==> src/rtl/z80fi_collector_pkg.sv <==
// z80fi_collector_pkg: shared limits, FSM encoding and error-cause bit positions for the collector
package z80fi_collector_pkg;
  localparam int SLOTS = 2;
  localparam int MAX_LEN = 4;
  localparam logic [0:0] IDLE = 1'b0;
  localparam logic [0:0] COLLECT = 1'b1;
  localparam int ERR_W = 4;
  localparam int ERR_LEN = 0;
  localparam int ERR_RD = 1;
  localparam int ERR_WR = 2;
  localparam int ERR_START = 3;
endpackage

==> src/rtl/z80fi_mem_slot_capture.sv <==
// z80fi_mem_slot_capture: two-slot in-order capture of memory events; outputs include the current cycle's event
module z80fi_mem_slot_capture
  import z80fi_collector_pkg::*;
(
  input  logic        clk,
  input  logic        rst,
  input  logic        clear,
  input  logic        valid,
  input  logic [15:0] addr,
  input  logic [7:0]  data,
  output logic [15:0] addr1,
  output logic [15:0] addr2,
  output logic [7:0]  data1,
  output logic [7:0]  data2,
  output logic        flag1,
  output logic        flag2,
  output logic        overflow
);
  logic [SLOTS-1:0] f_q;
  logic [15:0] a1_q, a2_q;
  logic [7:0] d1_q, d2_q;
  logic ov_q;
  always_comb begin
    flag1 = f_q[0] | valid;
    flag2 = f_q[1] | (valid & f_q[0]);
    addr1 = (valid & ~f_q[0]) ? addr : a1_q;
    data1 = (valid & ~f_q[0]) ? data : d1_q;
    addr2 = (valid & f_q[0] & ~f_q[1]) ? addr : a2_q;
    data2 = (valid & f_q[0] & ~f_q[1]) ? data : d2_q;
    overflow = ov_q | (valid & f_q[1]);
  end
  always_ff @(posedge clk) begin
    if (rst || clear) begin
      f_q <= '0;
      a1_q <= '0;
      a2_q <= '0;
      d1_q <= '0;
      d2_q <= '0;
      ov_q <= 1'b0;
    end else begin
      f_q <= {flag2, flag1};
      a1_q <= addr1;
      a2_q <= addr2;
      d1_q <= data1;
      d2_q <= data2;
      ov_q <= overflow;
    end
  end
endmodule

==> src/rtl/z80fi_collector.sv <==
// z80fi_collector: assembles per-cycle fetch/read/write events into one retirement record per instruction
module z80fi_collector
  import z80fi_collector_pkg::*;
#(
  parameter int REGS_W = 208
) (
  input  logic              clk,
  input  logic              reset,
  input  logic              insn_start,
  input  logic              opcode_valid,
  input  logic [7:0]        opcode_byte,
  input  logic              mem_rd_valid,
  input  logic [15:0]       mem_rd_addr,
  input  logic [7:0]        mem_rd_data,
  input  logic              mem_wr_valid,
  input  logic [15:0]       mem_wr_addr,
  input  logic [7:0]        mem_wr_data,
  input  logic              insn_done,
  input  logic [REGS_W-1:0] core_regs,
  output logic              z80fi_valid,
  output logic [31:0]       z80fi_insn,
  output logic [2:0]        z80fi_insn_len,
  output logic              z80fi_mem_rd,
  output logic              z80fi_mem_rd2,
  output logic              z80fi_mem_wr,
  output logic              z80fi_mem_wr2,
  output logic [15:0]       z80fi_mem_raddr,
  output logic [15:0]       z80fi_mem_raddr2,
  output logic [15:0]       z80fi_mem_waddr,
  output logic [15:0]       z80fi_mem_waddr2,
  output logic [7:0]        z80fi_mem_rdata,
  output logic [7:0]        z80fi_mem_rdata2,
  output logic [7:0]        z80fi_mem_wdata,
  output logic [7:0]        z80fi_mem_wdata2,
  output logic [REGS_W-1:0] z80fi_regs_in,
  output logic [REGS_W-1:0] z80fi_regs_out,
  output logic              z80fi_error
);
  logic [0:0] state;
  logic [31:0] insn_q, insn_n;
  logic [2:0] len_q, len_n;
  logic [ERR_W-1:0] err_q, cause;
  logic [REGS_W-1:0] regs_in_q;
  logic collecting, fetch, len_ov, emit;
  logic [15:0] ra1, ra2, wa1, wa2;
  logic [7:0] rd1, rd2, wd1, wd2;
  logic rf1, rf2, wf1, wf2, rd_ov, wr_ov;
  assign collecting = state == COLLECT;
  assign fetch = collecting & opcode_valid & ~insn_start;
  assign len_ov = fetch & (len_q == 3'(MAX_LEN));
  assign len_n = (fetch & ~len_ov) ? len_q + 3'd1 : len_q;
  assign emit = collecting & (insn_done | insn_start);
  z80fi_mem_slot_capture rd_cap (
    .clk(clk), .rst(reset), .clear(insn_start), .valid(collecting & mem_rd_valid),
    .addr(mem_rd_addr), .data(mem_rd_data), .addr1(ra1), .addr2(ra2),
    .data1(rd1), .data2(rd2), .flag1(rf1), .flag2(rf2), .overflow(rd_ov)
  );
  z80fi_mem_slot_capture wr_cap (
    .clk(clk), .rst(reset), .clear(insn_start), .valid(collecting & mem_wr_valid),
    .addr(mem_wr_addr), .data(mem_wr_data), .addr1(wa1), .addr2(wa2),
    .data1(wd1), .data2(wd2), .flag1(wf1), .flag2(wf2), .overflow(wr_ov)
  );
  always_comb begin
    insn_n = insn_q;
    if (fetch && !len_ov) insn_n[{len_q[1:0], 3'b000} +: 8] = opcode_byte;
  end
  always_comb begin
    cause = err_q;
    cause[ERR_LEN] = err_q[ERR_LEN] | len_ov;
    cause[ERR_RD] = err_q[ERR_RD] | rd_ov;
    cause[ERR_WR] = err_q[ERR_WR] | wr_ov;
    cause[ERR_START] = err_q[ERR_START] | (insn_start & ~insn_done);
  end
  always_ff @(posedge clk) begin
    if (reset) begin
      state <= IDLE;
      insn_q <= '0;
      len_q <= '0;
      err_q <= '0;
      regs_in_q <= '0;
      z80fi_valid <= 1'b0;
      z80fi_insn <= '0;
      z80fi_insn_len <= '0;
      z80fi_mem_rd <= 1'b0;
      z80fi_mem_rd2 <= 1'b0;
      z80fi_mem_wr <= 1'b0;
      z80fi_mem_wr2 <= 1'b0;
      z80fi_mem_raddr <= '0;
      z80fi_mem_raddr2 <= '0;
      z80fi_mem_waddr <= '0;
      z80fi_mem_waddr2 <= '0;
      z80fi_mem_rdata <= '0;
      z80fi_mem_rdata2 <= '0;
      z80fi_mem_wdata <= '0;
      z80fi_mem_wdata2 <= '0;
      z80fi_regs_in <= '0;
      z80fi_regs_out <= '0;
      z80fi_error <= 1'b0;
    end else begin
      z80fi_valid <= emit;
      if (emit) begin
        z80fi_insn <= insn_n;
        z80fi_insn_len <= len_n;
        z80fi_mem_rd <= rf1;
        z80fi_mem_rd2 <= rf2;
        z80fi_mem_wr <= wf1;
        z80fi_mem_wr2 <= wf2;
        z80fi_mem_raddr <= ra1;
        z80fi_mem_raddr2 <= ra2;
        z80fi_mem_waddr <= wa1;
        z80fi_mem_waddr2 <= wa2;
        z80fi_mem_rdata <= rd1;
        z80fi_mem_rdata2 <= rd2;
        z80fi_mem_wdata <= wd1;
        z80fi_mem_wdata2 <= wd2;
        z80fi_regs_in <= regs_in_q;
        z80fi_regs_out <= core_regs;
        z80fi_error <= |cause;
      end
      // A new start always opens a fresh record, even when it also closes the previous one
      if (insn_start) begin
        state <= COLLECT;
        insn_q <= {24'h0, opcode_byte};
        len_q <= 3'd1;
        err_q <= '0;
        regs_in_q <= core_regs;
      end else if (collecting && insn_done) begin
        state <= IDLE;
      end else if (collecting) begin
        insn_q <= insn_n;
        len_q <= len_n;
        err_q[ERR_LEN] <= cause[ERR_LEN];
      end
    end
  end
endmodule
==> config.mk <==
export PLATFORM = asap7
export DESIGN_NAME = z80fi_collector
export DESIGN_NICKNAME = d
export VERILOG_FILES = /design/src/rtl/z80fi_collector_pkg.sv /design/src/rtl/z80fi_mem_slot_capture.sv /design/src/rtl/z80fi_collector.sv
export SDC_FILE = /design/constraint.sdc
export NUM_CORES = 2
export LEC_CHECK = 0
export ABC_AREA = 0
export BUFFER_PORTS_ARGS = -buffer_cell BUFx2_ASAP7_75t_R
export CORE_ASPECT_RATIO = 0.5
export CORE_MARGIN = 2
export CORE_UTILIZATION = 45
export CORNER = TC
export CTS_BUF_LIST = BUFx8_ASAP7_75t_R
export DETAILED_ROUTE_END_ITERATION = 16
export GPL_TIMING_DRIVEN = 0
export HOLD_SLACK_MARGIN = 8.0
export PLACE_DENSITY = 0.69
export SYNTH_ARGS = -nofsm -noshare
export SYNTH_HDL_FRONTEND = slang
export SYNTH_HIERARCHICAL = 1
export SYNTH_MINIMUM_KEEP_SIZE = 0
export SYNTH_SLANG_ARGS = --single-unit
==> constraint.sdc <==
# times in ps, capacitances in fF
create_clock -name clk -period 330 [get_ports clk]
set_input_delay 49.5 -clock clk [delete_from_list [all_inputs] [get_ports clk]]
set_output_delay 49.5 -clock clk [all_outputs]
set_load 5 [all_outputs]
==> results.ini <==
[route]
postRouteAntennaNets = 0
drcViolationCount = 0
route.m3.wl_mm = 8.45
wl_mm = 16.9
dr.pass1.iters = 5
wl_m2_mm = 5.38
viasPerCell = 7.68
wl_m4_mm = 1.53
wl_per_cell_um = 2.93
vias = 44100
drt_iter0_drc = 1120

[power]
ir_worst_vdd_mv = 6.32
share_seq_of_total_power_pct = 48.3
p_sw_share_pct = 27.8
finalPower_mw = 7.40
p_per_area_nw_per_um2 = 11200
power_frac_comb_pct = 19.2
p_leak_nw = 610
clockPowerShare_pct = 32.6
power.internal_mw = 5.34
switchingPower_mw = 2.06

[final_layout]
final_layout_size_suffix_gt1_share_pct = 52.6
fillers = 6070
layout.nets = 5728
diodes = 0
fin_cells = 5750
area_delta_synth_final_pct = 25.0
post-route-cell-area_um2 = 663

[synth]
netlist.area_leader.share_pct = 49.5
syn_area_um2 = 530
synthesis.nets = 4229
yosysUniqueCellTypes = 34
synthArstFlopShare_pct = 0
synth-main-ff-cell = DFFHQNx1
synth_commonest_cells = 900 x DFFHQNx1, 829 x OA211x2, 625 x INVx1
ys_ff_latch = 900
synth_area_leaders = DFFHQNx1 49%, OA211x2 18%, NAND2x1 7.9%
synth_cells = 3958
avgSynthCellArea_um2 = 0.134
yosysWarnings = 34
yosysSeqAreaShare_pct = 49.5
synth_most_common_cell = DFFHQNx1
synth_top_area_cell = DFFHQNx1

[clocking]
cts.sinks = 900
clk_latency_ps = 100
htreeDepth = 3
tritoncts = done
cts-root-buf = BUFx8
clk_pin_slew_ps = 17
cts_buffers = 96
cts.path.max_buffers = 3

[timing]
finalCritPeriodShare_pct = 97.9
relSlewSlack_pct = 66.4
setup_violations = 0
setup_ws_ps = 6.80
rsz0062_at_grt = false
drv_slew = 0
tightest_slew_ps = 107
fmaxAchievable_ghz = 3.09
skew_ps = 7.17
period_needed_ps = 323
hold_violations = 0

[worst_setup_path]
cp-start-kind = flip-flop
path_class = reg -> reg
r2r_end = z80fi_mem_waddr2[14]
crit_path_end = z80fi_mem_waddr2[14]
crit_required_ps = 421
arrival_ps = 414
cp_max_fo = 10
reg2regPathDepth = 10
r2r-start = collecting
setup.worst_path.start = collecting
reg2reg_slack_ps = 7
endpoint_kind = flip-flop

[floorplanning]
ios = 824
coreArea_um2 = 1160
die_h_um = 28.3
die_x_um = 52.5
dieArea_um2 = 1490
initial_core_util_pct = 45.6
row_count = 89

[grt]
grt_pass1_vias = 39900
grt_usage_pct = 13.0
grt_max_degree = 13
grt_overflow_total = 0
grt_pass1_wl_mm = 24.0

[placement]
gp_congestion = 0.611
dp_cells = 5003
io_buffers = 822
dp_hpwl_mm = 12.9
pre_cts_ws_ps = -52.8
dpl_cell_area_um2 = 597

[run_status]
outcome = finished, final reports clean

[worst_hold_path]
worstHoldPathType = in -> reg

[job]
drv_cap = 0

==> stage by stage <==
| stage | hold WS, ps | util [%] | setup TNS (ps) |
|---|---|---|---|
| after floorplan | 50.5 | - | 0 |
| after global placement | 52.5 | 51.3 | -6186 |
| after detailed placement | 52.9 | 51.3 | -7693 |
| after CTS | 8.01 | 56.9 | 0 |
| after global routing | 8.06 | 57.0 | 0 |
| final | 17.6 | 57.0 | 0 |
==> worst min-delay path by stage <==
stage	startpoint	endpoint	slack (ps)	depth (start not counted)
after floorplan	z80fi_insn[16]	z80fi_insn[16]	50	1
after global placement	z80fi_insn[20]	z80fi_insn[20]	52	1
after detailed placement	z80fi_insn[23]	z80fi_insn[23]	53	1
after CTS	core_regs[24]	regs_in_q[24]	8	4
after global routing	core_regs[20]	regs_in_q[20]	8	4
final	core_regs[111]	z80fi_regs_out[111]	18	4
==> per-layer routing <==
metal / part of all wire, % / vias up / track usage, %
M4: 9.1 / 985 / 3.73
M2: 32 / 23600 / 24.9
M6: 0.065 / 0 / 0
M7: 0 / - / 0
M5: 8.8 / 8 / 6.20
M1: - / 16400 / -
M3: 50 / 3118 / 28.3
==> worst max-delay path, stage by stage (launching register included) <==
cell      delay (ps)
DFFHQNx1          58
BUFx6f            24
BUFx6f            22
INVx4             12
AND2x4            24
INVx3             15
BUFx4f            28
OR4x1             42
OA21x2            20
OR3x1             30
OA211x2           37
==> flip-flops by register name, summed over array words and instances, names as in the netlist, 16 cells and up <==
signal and flops:
z80fi_mem_waddr2 16, z80fi_regs_out 208, z80fi_mem_waddr 16, rd_cap/a2_q 16
rd_cap/a1_q 16, wr_cap/a2_q 16, insn_q 32, z80fi_insn 32
wr_cap/a1_q 16, z80fi_regs_in 208, regs_in_q 208, z80fi_mem_raddr2 16
z80fi_mem_raddr 16
==> area by class of cell <==
type                            count  area, um2  area share [%]
Buffer                            366       28.7            4.33
Clock inverter                     48       2.41           0.363
Inverter                          632       27.8            4.20
Clock buffer                      120       21.0            3.17
Timing Repair Buffer             1401        102            15.4
Multi-Input combinational cell   2060        212            32.0
Tap cell                          223       6.50           0.981
Sequential cell                   900        262            39.6
==> kinds of logic (layout without fill, tap and decap cells) <==
family                 count (synthesis)  in the layout  synth area share [%]
AO/OA/AOI/OAI                       1033           1033                  22.4
flip-flops                           900            900                  49.5
buffers and inverters                998           2567                  10.6
AND/OR/NAND/NOR                     1027           1027                  17.6
==> power by group through the flow <==
stage / registers (mW) / logic, mW / clock network [mW]
after floorplan: 3.67 / 0.906 / 0
after global placement: 3.68 / 1.28 / 0
after detailed placement: 3.68 / 1.29 / 0
after CTS: 3.57 / 1.42 / 2.41
after global routing: 3.58 / 1.47 / 2.52
final: 3.57 / 1.42 / 2.41
==> cells in the final DEF (no fill, tap or decap), drive strengths merged, types with 22 or more instances in the layout <==
master / instances
OA21: 127
AND4: 22
AO21: 47
OA211: 829
NOR2: 49
AND3: 23
BUF: 1887
OR4: 58
OR5: 24
NAND2: 483
DFFHQN: 900
OR3: 321
INV: 680
AND2: 26
==> timing repair <==
action,CTS,global route
endpoints found under the hold margin,557,4
setup endpoints to repair,129,258
gates resized for setup,15,10
setup buffers,1,0
hold buffers,574,4
pin swaps,0,1
Note: power is estimated with default switching activity, not from simulation.
